`src/rtl/rotation_slicer_pkg.sv`:
```
// Shared definitions for the rotation slicer: default widths and FSM encoding.
package rotation_slicer_pkg;

    // Slices per revolution is 2**SLICE_LOG_DEF; must agree with the frame
    // column count used by the downstream frame reader.
    localparam int SLICE_LOG_DEF    = 8;
    localparam int PERIOD_WIDTH_DEF = 24;

    typedef enum logic [1:0] {
        ST_IDLE  = 2'd0,
        ST_CALIB = 2'd1,
        ST_RUN   = 2'd2
    } state_t;

endpackage

```
`src/rtl/rotation_slicer_phase_accumulator.sv`:
```
// Divider-free phase accumulator: adds 2**SLICE_LOG per clock and subtracts
// the revolution period whenever the sum reaches it, flagging a slice advance.
module rotation_slicer_phase_accumulator #(
    parameter int SLICE_LOG    = 8,
    parameter int PERIOD_WIDTH = 24
) (
    input  logic                    clock,
    input  logic                    reset,
    input  logic                    clear,
    input  logic                    enable,
    input  logic [PERIOD_WIDTH-1:0] period,
    output logic                    advance,
    output logic [PERIOD_WIDTH:0]   acc
);

    localparam int AW = PERIOD_WIDTH + 1;
    localparam logic [AW-1:0] STEP = AW'(1) << SLICE_LOG;

    logic [AW-1:0] acc_q;
    logic [AW-1:0] acc_d;
    logic [AW-1:0] sum;
    logic [AW-1:0] period_ext;
    logic          reach;

    // Candidate sum and threshold compare for this cycle.
    always_comb begin
        period_ext = {1'b0, period};
        sum        = acc_q + STEP;
        reach      = (sum >= period_ext);
        advance    = enable & reach;
        acc_d      = acc_q;
        if (clear) begin
            acc_d = '0;
        end else if (enable) begin
            acc_d = reach ? (sum - period_ext) : sum;
        end
    end

    // Accumulator register.
    always_ff @(posedge clock) begin
        if (reset) begin
            acc_q <= '0;
        end else begin
            acc_q <= acc_d;
        end
    end

    assign acc = acc_q;

endmodule

```
`src/rtl/rotation_slicer.sv`:
```
// Angular timebase: measures the revolution period from the index pulse and
// splits each revolution into 2**SLICE_LOG slices with a strobe per slice.
module rotation_slicer
    import rotation_slicer_pkg::*;
#(
    parameter int SLICE_LOG    = SLICE_LOG_DEF,
    parameter int PERIOD_WIDTH = PERIOD_WIDTH_DEF
) (
    input  logic                    clock,
    input  logic                    reset,
    input  logic                    clock_cycle,
    output logic [SLICE_LOG-1:0]    slice_num,
    output logic                    slice_strobe,
    output logic [PERIOD_WIDTH-1:0] period,
    output logic                    running
);

    localparam logic [PERIOD_WIDTH-1:0] CNT_MAX   = '1;
    localparam logic [SLICE_LOG-1:0]    SLICE_MAX = '1;
    localparam logic [PERIOD_WIDTH:0]   MIN_GAP   = (PERIOD_WIDTH + 1)'(1) << SLICE_LOG;

    state_t                  state_q, state_d;
    logic                    cyc_q;
    logic [PERIOD_WIDTH-1:0] cnt_q, cnt_d;
    logic [PERIOD_WIDTH-1:0] period_q, period_d;
    logic [SLICE_LOG-1:0]    slice_q, slice_d;
    logic                    strobe_q, strobe_d;

    logic                    rise;
    logic [PERIOD_WIDTH:0]   cnt_inc;
    logic                    stall;
    logic                    take_rise;
    logic                    load;
    logic                    acc_clear;
    logic                    acc_enable;
    logic                    advance;
    logic [PERIOD_WIDTH:0]   acc_unused;

    // Rise qualification: glitch filter and stall detect. A stalled counter
    // outranks a rise in CALIB/RUN so a wrapped period is never latched.
    always_comb begin
        rise      = clock_cycle & ~cyc_q;
        cnt_inc   = {1'b0, cnt_q} + 1'b1;
        stall     = (cnt_q == CNT_MAX);
        take_rise = rise & ((cnt_inc >= MIN_GAP) || (state_q == ST_IDLE))
                         & ~(stall && (state_q != ST_IDLE));
        load      = take_rise & (state_q != ST_IDLE);
    end

    // State register.
    always_ff @(posedge clock) begin
        if (reset) begin
            state_q <= ST_IDLE;
        end else begin
            state_q <= state_d;
        end
    end

    // Next-state logic.
    always_comb begin
        state_d = state_q;
        case (state_q)
            ST_IDLE: begin
                if (take_rise) state_d = ST_CALIB;
            end
            ST_CALIB: begin
                if (stall)          state_d = ST_IDLE;
                else if (take_rise) state_d = ST_RUN;
            end
            ST_RUN: begin
                if (stall) state_d = ST_IDLE;
            end
            default: state_d = ST_IDLE;
        endcase
    end

    assign acc_clear  = load | (state_d != ST_RUN);
    assign acc_enable = (state_q == ST_RUN) & (state_d == ST_RUN) & ~load;

    rotation_slicer_phase_accumulator #(
        .SLICE_LOG    (SLICE_LOG),
        .PERIOD_WIDTH (PERIOD_WIDTH)
    ) u_phase (
        .clock   (clock),
        .reset   (reset),
        .clear   (acc_clear),
        .enable  (acc_enable),
        .period  (period_q),
        .advance (advance),
        .acc     (acc_unused)
    );

    // Output/datapath next values: a rise restarts at slice 0, otherwise
    // advance until the last slice and hold there.
    always_comb begin
        cnt_d    = stall ? cnt_q : cnt_inc[PERIOD_WIDTH-1:0];
        period_d = period_q;
        slice_d  = slice_q;
        strobe_d = 1'b0;
        if (take_rise) begin
            cnt_d = '0;
        end
        if (load) begin
            period_d = cnt_inc[PERIOD_WIDTH-1:0];
            slice_d  = '0;
            strobe_d = 1'b1;
        end else if (state_d != ST_RUN) begin
            slice_d = '0;
        end else if (advance && (slice_q != SLICE_MAX)) begin
            slice_d  = slice_q + 1'b1;
            strobe_d = 1'b1;
        end
    end

    // Datapath registers.
    always_ff @(posedge clock) begin
        if (reset) begin
            cyc_q    <= 1'b0;
            cnt_q    <= '0;
            period_q <= '0;
            slice_q  <= '0;
            strobe_q <= 1'b0;
        end else begin
            cyc_q    <= clock_cycle;
            cnt_q    <= cnt_d;
            period_q <= period_d;
            slice_q  <= slice_d;
            strobe_q <= strobe_d;
        end
    end

    assign slice_num    = slice_q;
    assign slice_strobe = strobe_q;
    assign period       = period_q;
    assign running      = (state_q == ST_RUN);

endmodule
```
`config.mk`:
```
export PLATFORM = ihp-sg13g2
export DESIGN_NAME = rotation_slicer
export DESIGN_NICKNAME = d
export VERILOG_FILES = /design/src/rtl/rotation_slicer_pkg.sv /design/src/rtl/rotation_slicer_phase_accumulator.sv /design/src/rtl/rotation_slicer.sv
export SDC_FILE = /design/constraint.sdc
export NUM_CORES = 1
export LEC_CHECK = 0
export ABC_AREA = 0
export BUFFER_PORTS_ARGS = -buffer_cell sg13g2_buf_2
export CORE_MARGIN = 17
export CORE_UTILIZATION = 30
export CTS_BUF_LIST = sg13g2_buf_4 sg13g2_buf_8
export CTS_CLUSTER_DIAMETER = 60
export DETAILED_ROUTE_END_ITERATION = 6
export HOLD_SLACK_MARGIN = 0.12
export PLACE_DENSITY = 0.48
export SLEW_MARGIN = 5
export SYNTH_ARGS = -nofsm -noshare
export SYNTH_HDL_FRONTEND = slang
export SYNTH_HIERARCHICAL = 1
export SYNTH_SLANG_ARGS = --single-unit
```
`constraint.sdc`:
```
create_clock -name clock -period 3.5 [get_ports clock]
set_clock_uncertainty 0.15 [all_clocks]
set_input_delay 0.7 -clock clock [delete_from_list [all_inputs] [get_ports clock]]
set_output_delay 0.7 -clock clock [all_outputs]
set_load 0.02 [all_outputs]
```
==> metrics.md, run 1 <==
| Metric | Value |
|---|---|
| Compound-Gate Fraction of Synth Area | `0.162` |
| Largest family of logic cells by synthesized area | `simple AND/OR/NAND/NOR gates` |
| Peak supply drop | `2.31 mV` |
| Final Hold Viols | `0` |
| Max clock buf depth | `2` |
| Dpl hpwl | `between 15 and 20 mm` |
| Synth Flop Type | `dfrbpq_1` |
| Reg2reg setup slack | `0.32 ns` |
| YS warnings | `4` |
| Area leader, netlist | `dfrbpq_1` |
| Fmax | `314 MHz` |
| Crit-path max cell delay | `0.26 ns` |
| Worst Tran Pin Value | `0.427 ns` |
| Remaining antenna violation count | `0` |
| WHS | `about 0.14 ns` |
| Setup crit end kind | `flip-flop` |
| CP bufs+invs | `5` |
| Nets | `977` |
| Mux cell area share after synthesis | `0.0214` |
| Share of the synthesized area in the top cell type | `0.351` |
| Die height | `233 µm` |
| CTS Sinks | `85` |
| RSZ-0062 raised after global routing | `true` |
| CTS tree | `built` |
| WHS Path Cells | `1` |
| Initial antenna violation count | `0` |
| Antenna cells | `0` |
| Root Driver | `buf_8` |
| Post-synthesis sequential element count | `85` |
| Cell breakdown of the critical path | `buf_1 -> and4_1 -> buf_1 -> nand4_1 -> a21oi_1 -> a221oi_1 -> a21o_1 -> a221oi_1 -> o21ai_1 -> a221oi_1 -> a21oi_2 -> a221oi_1 -> buf_2 -> inv_1 -> a21oi_1 -> buf_1 -> nand2_1 -> xor2_1 -> nor2_1` |
| Distinct cells, synth | `37` |
| Hold/Removal Path Class | `reg2reg` |
| Hold endpoint | `state_q[0]` |
| Sequential area share after synthesis | `0.351` |
| Critical path's slowest cell | `dfrbpq_1` |
| Count of input and output buffers | `36` |
| CP top delay family | `compound AO/OA/AOI/OAI gates` |
| Syn Inst Count | `839` |
| Fin cells | `983` |
| Vias per cell | `a little under 6` |
| # rows | `52` |
| I/O pin cnt | `37` |
| P_leak | `~1700 nW` |
| Number of global-route vias before repair | `between 5000 and 6000` |
| DP Cell Count | `954` |
| Tot Pwr | `2.00 mW` |
| Minimum period implied by the final worst setup slack | `3.18 ns` |
| Die width | `approximately 230 µm` |
| DR iter-0 viols | `278` |
| Cell Area, Synth | `11800 µm²` |
| CORE AREA | `39000 µm²` |
| Simple-Gate Fraction of Synth Area | `0.299` |
| R2R depth | `19` |
| Max-fanout violation count | `1` |
| DRC viols | `0` |
| Largest net degree at the start of global routing | `17` |
| Rel. slew slack | `0.830` |
| Area delta synth->final | `9.34%` |
| Reg clk slew, reported paths | `0.03 ns` |
| Fraction of layout cells with a size suffix above 1 | `0.0855` |
| Most frequent cell on the critical path | `a221oi_1` |
| Reg-to-reg critical path endpoint | `slice_num[1]` |
| Ranking of synthesized cells by area | `dfrbpq_1, nor2_1, a21oi_1, xnor2_1, xor2_1` |
| CP Data Required Time | `3.45 ns` |
| First-pass GRT wire length | `38.0 mm` |
| Post-synthesis xor/xnor area fraction | `0.0845` |
| Placer congestion estimate | `0.463` |
| Starting Density | `0.304` |
| Critical path class | `reg2reg` |
| Failing checks | `fanout limit` |
| Tap Count | `0` |
| Number of setup violations in the final report | `0` |
| Max Slew Vio Count | `0` |
| Crit path arrival time | `3.13 ns` |
| Crit-path max FO | `8` |
| H-tree Lvls | `4` |
| Average size of a mapped cell | `around 14 µm²` |
| Pwr per Cell Area | `155 nW/µm²` |
| Num CTS Buffers | `17` |
| Status | `finished, violations left` |
| Die area | `approximately 54000 µm²` |
| Post-Route WL | `23.9 mm` |
| Max cap viols | `0` |
| Worst min-delay path startpoint | `state_q[1]` |
| WL/cell | `24.3 µm` |
| Overall Global Routing Usage | `0.0598` |
| Startpoint Class | `flip-flop` |
| Reg-to-reg startpoint | `u_phase/acc[8]` |
| DRT Pass-1 Iters | `4` |
| Total number of vias | `5853` |
| TNS Setup | `0 ns` |
| Total gr overflow | `0` |
| Tcrit/Tclk final | `0.909` |
| Clock Latency Late Sink | `0.23 ns` |
==> worst reg2reg max path, stage delays in order (launching register included) <==
cell and delay, ns:
dfrbpq_1 0.26, buf_1 0.16, and4_1 0.24, buf_1 0.15, nand4_1 0.13, a21oi_1 0.10, a221oi_1 0.09, a21o_1 0.15
a221oi_1 0.14, o21ai_1 0.14, a221oi_1 0.26, a21oi_2 0.15, a221oi_1 0.17, buf_2 0.13, inv_1 0.05, a21oi_1 0.20
buf_1 0.15, nand2_1 0.07, xor2_1 0.11, nor2_1 0.05
==> where the power goes <==
group / switching, mW / internal, mW / total, mW
Clock: 0.288 / 0.364 / 0.653
Combinational: 0.0240 / 0.00643 / 0.0305
Sequential: 0.00291 / 1.32 / 1.32
==> kinds of logic (layout without fill, tap and decap cells) <==
family,Yosys count,count (layout)
AOI/OAI and AO/OA,175,175
xor gates and xnor gates,69,69
buffers and inverters,102,163
DFF,85,85
muxes,14,14
other,2,85
and+or+nand+nor,392,392
==> synthesized netlist by cell type, types with 10 or more instances <==
cell and n:
a21o_1 20, a21oi_1 61, a21oi_2 19, a221oi_1 25, and2_1 43, and3_1 10
buf_1 40, buf_2 14, dfrbpq_1 85, inv_1 32, mux2_1 14, nand2_1 59
nand2b_1 24, nand3_1 39, nand4_1 22, nor2_1 88, nor2b_1 20, nor3_1 42
o21ai_1 40, xnor2_1 38, xor2_1 31
==> worst max-delay path by stage <==
stage	startpoint	endpoint	slack, ns	cells past startpoint
4_1_cts	u_phase/acc[8]	slice_num[1]	0.16	17
5_1_grt	u_phase/acc[8]	slice_num[1]	-0.03	18
2_1_floorplan	u_phase/acc[10]	slice_num[4]	0.43	21
3_3_place_gp	u_phase/acc[8]	u_phase/acc[18]	0.24	16
6_report	u_phase/acc[8]	slice_num[1]	0.32	19
3_5_place_dp	u_phase/acc[8]	slice_num[1]	0.18	17
==> per-layer routing <==
| layer | up-vias | GRT usage | wire, µm |
|---|---|---|---|
| Metal5 | - | 0 | 0 |
| Metal1 | 3157 | - | - |
| Metal4 | 0 | 0 | 400 |
| Metal2 | 2637 | 0.148 | 13100 |
| Metal3 | 59 | 0.0963 | 10400 |
==> layout make-up <==
class | count | area (µm²)
fill | 2642 | 26000
timing repair buffer | 103 | 816
multi-input combinational | 650 | 6720
clock buffer | 17 | 401
clock inverter | 11 | 59.9
sequential | 85 | 4160
tie | 85 | 617
inverter | 32 | 174
==> sequential cells by signal, summed over array words and instances, names as in the netlist <==
signal,count
slice_num,8
period,24
cyc_q,1
u_phase/acc,25
slice_strobe,1
state_q,2
cnt_q,24
==> cells in the final DEF (no fill, tap or decap), drive strengths merged <==
cell type  count
nand4         22
a22oi          9
or2            4
tiehi         85
nand3b         9
nand3         39
and4           9
o21ai         40
nor2b         20
or4            5
dfrbpq        85
a21oi         80
nor3          42
xor2          31
or3            5
nor4           8
nand2         60
inv           43
nor2          92
a21o          21
xnor2         38
a221oi        25
and3          10
buf          120
mux2          14
and2          43
nand2b        24
==> metrics by stage <==
| stage | area (µm²) | worst slack [ns] | utilization |
|---|---|---|---|
| after floorplan | 12500 | 0.427 | - |
| after global placement | 12500 | 0.244 | 0.320 |
| after detailed placement | 12500 | 0.181 | 0.320 |
| after CTS | 12900 | 0.155 | 0.332 |
| after global routing | 13000 | -0.0333 | 0.332 |
| final | 13000 | 0.319 | 0.332 |
==> repair_timing <==
action                     CTS  global route
hold buffers                 0             0
setup endpoints to repair    0            18
resized for setup            0             1
setup buffers                0             1
No activity file was read; power rests on OpenSTA's default activity.
==> run 2: changes to the inputs <==
--- a/config.mk
+++ b/config.mk
@@ -21 +21,2 @@
 export SYNTH_SLANG_ARGS = --single-unit
+export TNS_END_PERCENT = 30
==> constraint.sdc (replaced) <==
create_clock -name clock -period 3.5 [get_ports clock]
set_clock_uncertainty 0.15 [all_clocks]
set_input_delay 0 -clock clock [delete_from_list [all_inputs] [get_ports clock]]
set_output_delay 0 -clock clock [all_outputs]
set_load 0.02 [all_outputs]
==> run 2 against run 1 <==
Effect of this change:
- the run still ends with fanout limit unresolved
- flip-flop and latch count is the same
- via count grew 1.1%
- register-to-register slack lost 0.02 ns
- critical path depth shrank 3
- combinational power grew 6%
- power shrank 0.13%
- setup slack lost 0.018 ns
- final cell count grew 0.20%
- sequential power is essentially flat
- critical endpoint is now u_phase/acc[12]
- largest cell class unchanged
- highest routed layer unchanged
==> metrics.md, run 2 (synthesis gave the netlist of run 1 again) <==
| Metric | Value |
|---|---|
| Reg-to-reg critical path endpoint | `u_phase/acc[12]` |
| Setup crit end kind | `flip-flop` |
| Peak supply drop | `4.56 mV (+98%)` |
| Net Switching | `0.311 mW (-1.2%)` |
| Max FFs per register | `25 (unchanged)` |
| Area delta synth->final | `9.65%` |
| Root Driver | `buf_8` |
| Switch share | `0.156 (-0.00166)` |
| Clock power frac | `0.324 (-0.002)` |
| Total number of vias | `5915 (+1.1%)` |
| WL/cell | `24.1 µm (-0.56%)` |
| Nets | `979 (+0.20%)` |
| Leading cell type in the layout, fill and taps excluded | `nor2_1` |
| Fraction of layout cells with a size suffix above 1 | `0.0873 (+0.00186)` |
| Antenna cells | `0 (unchanged)` |
| DRT Pass-1 Iters | `4 (unchanged)` |
| P_leak | `1650 nW (about the same)` |
| First-pass GRT wire length | `37.9 mm (about the same)` |
| Pwr per Cell Area | `154 nW/µm² (-0.41%)` |
| Worst min-delay path startpoint | `state_q[1]` |
| Overall Global Routing Usage | `0.0594 (-0.000425)` |
| Number of setup violations in the final report | `0 (unchanged)` |
| Max cap viols | `0 (unchanged)` |
| Num CTS Buffers | `17 (unchanged)` |
| Reg clk slew, reported paths | `0.03 ns (about the same)` |
| Vias per cell | `6.01 (+0.85%)` |
| Status | `finished, violations left` |
| Reg-to-reg startpoint | `u_phase/acc[10]` |
| Die width | `233 µm (unchanged)` |
| Critical path class | `reg2reg` |
| Final worst slack | `0.301 ns (-0.0183 ns)` |
| Crit path arrival time | `3.16 ns (+0.03 ns)` |
| Tap Count | `0 (unchanged)` |
| Die height | `233 µm (unchanged)` |
| Failing checks | `fanout limit` |
| Startpoint Class | `flip-flop` |
| DP Area | `12500 µm² (about the same)` |
| Part of the power in combinational logic | `0.016 (about the same)` |
| Fmax | `313 MHz (-0.57%)` |
| Minimum period implied by the final worst setup slack | `3.20 ns (+0.0183 ns)` |
| I/O pin cnt | `37 (unchanged)` |
| Max-fanout violation count | `1 (unchanged)` |
| # rows | `52 (unchanged)` |
| Total gr overflow | `0 (unchanged)` |
| Tot Pwr | `2.00 mW (-0.13%)` |
| CTS tree | `built` |
| DRC viols | `0 (unchanged)` |
| Placer congestion estimate | `0.463 (about the same)` |
| Hold endpoint | `state_q[0]` |
| Worst Tran Pin Value | `0.474 ns (+0.0474 ns)` |
| Crit-path max FO | `8 (unchanged)` |
| TNS Setup | `0 ns (unchanged)` |
| Clock Latency Late Sink | `0.24 ns (about the same)` |
| Most frequent cells in the layout | `nor2_1, dfrbpq_1, tiehi` |
| CP Data Required Time | `3.46 ns (about the same)` |
| WHS Path Cells | `1 (unchanged)` |
| Initial antenna violation count | `0 (unchanged)` |
| Core Util, Final | `0.333 (+0.000931)` |
| CORE AREA | `39000 µm² (unchanged)` |
| DP Cell Count | `954 (unchanged)` |
| Tcrit/Tclk final | `0.914 (+0.00524)` |
| CTS Sinks | `85 (unchanged)` |
| H-tree Lvls | `4 (unchanged)` |
| Fin cells | `985 (+0.20%)` |
| DR iter-0 viols | `251 (-9.7%)` |
| Max clock buf depth | `2 (unchanged)` |
| Finished Cell Area | `13000 µm² (+0.28%)` |
| Starting Density | `0.304 (unchanged)` |
| Largest net degree at the start of global routing | `17 (unchanged)` |
| Reg2reg setup slack | `0.30 ns (-0.02 ns)` |
| Max Slew Vio Count | `0 (unchanged)` |
| Remaining antenna violation count | `0 (unchanged)` |
| Dpl hpwl | `18.7 mm (-0.51%)` |
| WHS | `0.139 ns (+0.00361 ns)` |
| Sequential share of power | `0.660 (about the same)` |
| Post-place setup slack | `0.163 ns (-0.0177 ns)` |
| Hold/Removal Path Class | `reg2reg` |
| Int Power | `1.69 mW (about the same)` |
| Count of input and output buffers | `36 (unchanged)` |
| Die area | `54200 µm² (unchanged)` |
| RSZ-0062 raised after global routing | `true` |
| Rel. slew slack | `0.811 (-0.0189)` |
| Number of global-route vias before repair | `5960 (+0.30%)` |
| Post-Route WL | `23.8 mm (-0.36%)` |
| Final Hold Viols | `0 (unchanged)` |
| R2R depth | `16 (-3)` |
-- run 2: cell types whose count changed in the layout (fill, tap and decap cells not counted), sizes merged --
cell,previous run,this run
dlygate4sd3,0,2
-- run 2: worst max-delay path by stage --
stage	startpoint	slack, ns	endpoint	cells past startpoint
after floorplan	u_phase/acc[10]	0.43	slice_num[4]	21
after global placement	u_phase/acc[10]	0.24	u_phase/acc[18]	16
after detailed placement	u_phase/acc[10]	0.16	u_phase/acc[18]	16
after CTS	u_phase/acc[10]	0.14	u_phase/acc[18]	16
after global routing	u_phase/acc[10]	-0.001	slice_num[1]	18
final	u_phase/acc[10]	0.30	u_phase/acc[12]	16
-- run 2: final cells by class --
type / instances / area, µm²
Clock inverter: 11 / 59.9
Inverter: 32 / 174
Multi-Input combinational cell: 650 / 6720
Sequential cell: 85 / 4160
Tie cell: 85 / 617
Timing Repair Buffer: 105 / 853
Fill cell: 2644 / 26000
Clock buffer: 17 / 401
-- run 2: timing repair --
| action | CTS | global route |
|---|---|---|
| hold buffers | 2 | 0 |
| setup buffers | 0 | 1 |
| gates resized for setup | 0 | 1 |
| endpoints found under the setup margin | 0 | 18 |
| endpoints found under the hold margin | 20 | 0 |
-- run 2: routing by layer --
metal,vias up,global-route usage,wire length (µm)
Metal1,3164,-,-
Metal2,2647,0.147,12600
Metal3,104,0.0953,10400
Metal4,0,0.000723,706
Metal5,-,0,0
-- run 2: power by group through the flow --
stage | sequential [mW] | combinational, mW | clock [mW]
detailed placement | 1.33 | 0.0300 | 0
CTS | 1.32 | 0.0315 | 0.674
global route | 1.32 | 0.0372 | 0.709
finish | 1.32 | 0.0323 | 0.649
global placement | 1.33 | 0.0302 | 0
floorplan | 1.33 | 0.0312 | 0
-- run 2: worst max-delay path, stage by stage (launching register included) --
cell and delay, ns:
dfrbpq_1 0.18, buf_1 0.16, nand3_1 0.26, nor3_1 0.16
o21ai_1 0.09, a221oi_1 0.16, o21ai_1 0.21, a221oi_1 0.24
o21ai_1 0.14, a221oi_1 0.27, nand3_1 0.16, buf_1 0.15
buf_1 0.15, a221oi_1 0.22, mux2_1 0.22, xor2_1 0.10
nor2_1 0.06
==> run 3: changes to the inputs <==
Settings changed: CELL_PAD_IN_SITES_DETAIL_PLACEMENT set to 1, CELL_PAD_IN_SITES_GLOBAL_PLACEMENT set to 1, PLACE_DENSITY 0.48 to 0.57.
==> run 3 against run 2 <==
Effect of this change:
- the flow still finishes with violations (fanout limit)
- largest power group unchanged
- worst hold slack gained 0.0023 ns
- setup slack lost 0.049 ns
- sequential share of layout area is essentially flat
- largest cell class unchanged
- critical path type unchanged
- flip-flop and latch count is the same
==> metrics.md, run 3 (synthesis gave the netlist of run 1 again) <==
| Metric | Value |
|---|---|
| Root Driver | `buf_8` |
| Die width | `233 µm (unchanged)` |
| Die height | `233 µm (unchanged)` |
| Fraction of layout cells with a size suffix above 1 | `0.0871 (-0.000177)` |
| Placer congestion estimate | `0.470 (+1.5%)` |
| WL/cell | `26.1 µm (+8.3%)` |
| Pwr per Cell Area | `154 nW/µm² (about the same)` |
| Minimum period implied by the final worst setup slack | `3.25 ns (+0.0489 ns)` |
| CTS Sinks | `85 (unchanged)` |
| Int Power | `1.69 mW (about the same)` |
| Max Slew Vio Count | `0 (unchanged)` |
| Max clock buf depth | `2 (unchanged)` |
| Total gr overflow | `0 (unchanged)` |
| Vias per cell | `5.98 (-0.46%)` |
| Reg-to-reg startpoint | `u_phase/acc[8]` |
| Crit-path max cell delay | `0.32 ns (+0.05 ns)` |
| Largest net degree at the start of global routing | `17 (unchanged)` |
| Max-fanout violation count | `1 (unchanged)` |
| Nets | `981 (+0.20%)` |
| Number of setup violations in the final report | `0 (unchanged)` |
| Most frequent cells in the layout | `nor2_1, dfrbpq_1, tiehi` |
| Number of global-route vias before repair | `6332 (+6.2%)` |
| First-pass GRT wire length | `41.2 mm (+8.5%)` |
| Final Hold Viols | `0 (unchanged)` |
| Rel. slew slack | `0.827 (+0.0166)` |
| Status | `finished, violations left` |
| Crit-path max FO | `8 (unchanged)` |
| Part of the power in combinational logic | `0.016 (about the same)` |
| DRT Pass-1 Iters | `6 (+2)` |
| Reg clk slew, reported paths | `0.03 ns (about the same)` |
| CP endpoint | `slice_num[2]` |
| DR iter-0 viols | `360 (+43%)` |
| H-tree Lvls | `4 (unchanged)` |
| Clock power frac | `0.326 (+0.002)` |
| Max FFs per register | `25 (unchanged)` |
| Antenna cells | `0 (unchanged)` |
| CORE AREA | `39000 µm² (unchanged)` |
| Peak supply drop | `4.52 mV (-0.93%)` |
| CP Data Required Time | `3.46 ns (about the same)` |
| Total number of vias | `5900 (-0.25%)` |
| Post-place setup slack | `0.118 ns (-0.0452 ns)` |
| Worst Setup SP | `u_phase/acc[8]` |
| Dpl hpwl | `20.2 mm (+7.8%)` |
| Num CTS Buffers | `17 (unchanged)` |
| Post-Route WL | `25.8 mm (+8.5%)` |
| Hold/Removal Path Class | `reg2reg` |
| Final worst slack | `0.252 ns (-0.0489 ns)` |
| Startpoint Class | `flip-flop` |
| Failing checks | `fanout limit` |
| Fillers | `2922 (+11%)` |
| Tap Count | `0 (unchanged)` |
| Critical path's slowest cell | `and4_1` |
| Remaining antenna violation count | `0 (unchanged)` |
| I/O pin cnt | `37 (unchanged)` |
| # rows | `52 (unchanged)` |
| Reg2reg setup slack | `0.25 ns (-0.05 ns)` |
| P_leak | `1570 nW (-4.8%)` |
| Setup crit end kind | `flip-flop` |
| Max cap viols | `0 (unchanged)` |
| Fmax | `308 MHz (-1.5%)` |
| Starting Density | `0.304 (unchanged)` |
| Clock Latency Late Sink | `0.24 ns (about the same)` |
| WHS Path Cells | `1 (unchanged)` |
| Initial antenna violation count | `0 (unchanged)` |
| CTS tree | `built` |
| Die area | `54200 µm² (unchanged)` |
| Area delta synth->final | `9.80%` |
| TNS Setup | `0 ns (unchanged)` |
| R2R depth | `18 (+2)` |
| Reg-to-reg critical path endpoint | `slice_num[2]` |
| Worst Tran Pin Value | `0.433 ns (-0.0417 ns)` |
| Sequential share of power | `0.659 (about the same)` |
| Overall Global Routing Usage | `0.0645 (+0.00513)` |
| Cell breakdown of the critical path | `and3_1 -> and4_1 -> and4_1 -> xnor2_1 -> nand2_1 -> and3_1 -> a221oi_1 -> nor3_1 -> nand3_1 -> a221oi_1 -> buf_2 -> buf_1 -> inv_1 -> a21oi_2 -> buf_1 -> nand2_1 -> xor2_1 -> nor2_1` |
| Crit path arrival time | `3.21 ns (+0.05 ns)` |
| Leading cell type in the layout, fill and taps excluded | `nor2_1` |
| Switch share | `0.157 (+0.00142)` |
| Net Switching | `0.315 mW (+1.1%)` |
| Count of input and output buffers | `36 (unchanged)` |
| Critical path class | `reg2reg` |
| Tcrit/Tclk final | `0.928 (+0.0140)` |
| DRC viols | `0 (unchanged)` |
[run 3: changes by cell type in the layout (fill, tap and decap cells not counted), sizes merged]
cell and change:
buf +2
[run 3: metrics by stage]
step           cells   util  hold slack, ns  power, mW  instance area (µm²)
2_1_floorplan    922      -         -0.0599       1.36                12500
3_3_place_gp     952  0.320          0.0204       1.36                12500
3_5_place_dp     952  0.320          0.0229       1.36                12500
4_1_cts          982  0.333           0.132       2.03                13000
5_1_grt          987  0.334           0.124       2.08                13000
6_report         987  0.334           0.141       2.01                13000
[run 3: cell type report]
cell class / count / area, µm² / area share
Clock inverter: 11 / 59.9 / 0.00460
Timing Repair Buffer: 107 / 865 / 0.0665
Inverter: 32 / 174 / 0.0134
Multi-Input combinational cell: 650 / 6730 / 0.517
Tie cell: 85 / 617 / 0.0474
Sequential cell: 85 / 4160 / 0.320
Clock buffer: 17 / 401 / 0.0308
[run 3: critical path, delay by kind of cell, from the launching register on]
kind	cells	cell delay [ns]
buf+inv	4	0.37
xor+xnor	2	0.23
compound gates	3	0.40
simple gates	9	1.74
flops	1	0.23
[run 3: worst min path at each step]
stage	start	slack [ns]	end
floorplan	clock_cycle	-0.06	cyc_q
global placement	clock_cycle	0.02	cyc_q
detailed placement	clock_cycle	0.02	cyc_q
CTS	clock_cycle	0.13	cyc_q
global route	clock_cycle	0.12	cyc_q
finish	state_q[1]	0.14	state_q[0]
[run 3: repair_timing]
item / CTS / global route
hold endpoints to repair: 16 / 0
setup endpoints to repair: 0 / 22
resized for setup: 0 / 3
setup buffers: 0 / 5
hold buffers: 2 / 0
[run 3: metal layers]
layer,routed length (µm),vias up,global-route usage
Metal1,-,3157,-
Metal2,14400,2697,0.164
Metal3,11200,46,0.101
Metal4,231,0,0.000241
Metal5,0,-,0
[run 3: power by group through the flow]
stage | Clock [mW] | Sequential (mW) | Combinational [mW]
global route | 0.719 | 1.32 | 0.0371
CTS | 0.681 | 1.32 | 0.0310
detailed placement | 0 | 1.33 | 0.0296
global placement | 0 | 1.33 | 0.0296
floorplan | 0 | 1.33 | 0.0312
finish | 0.653 | 1.32 | 0.0316
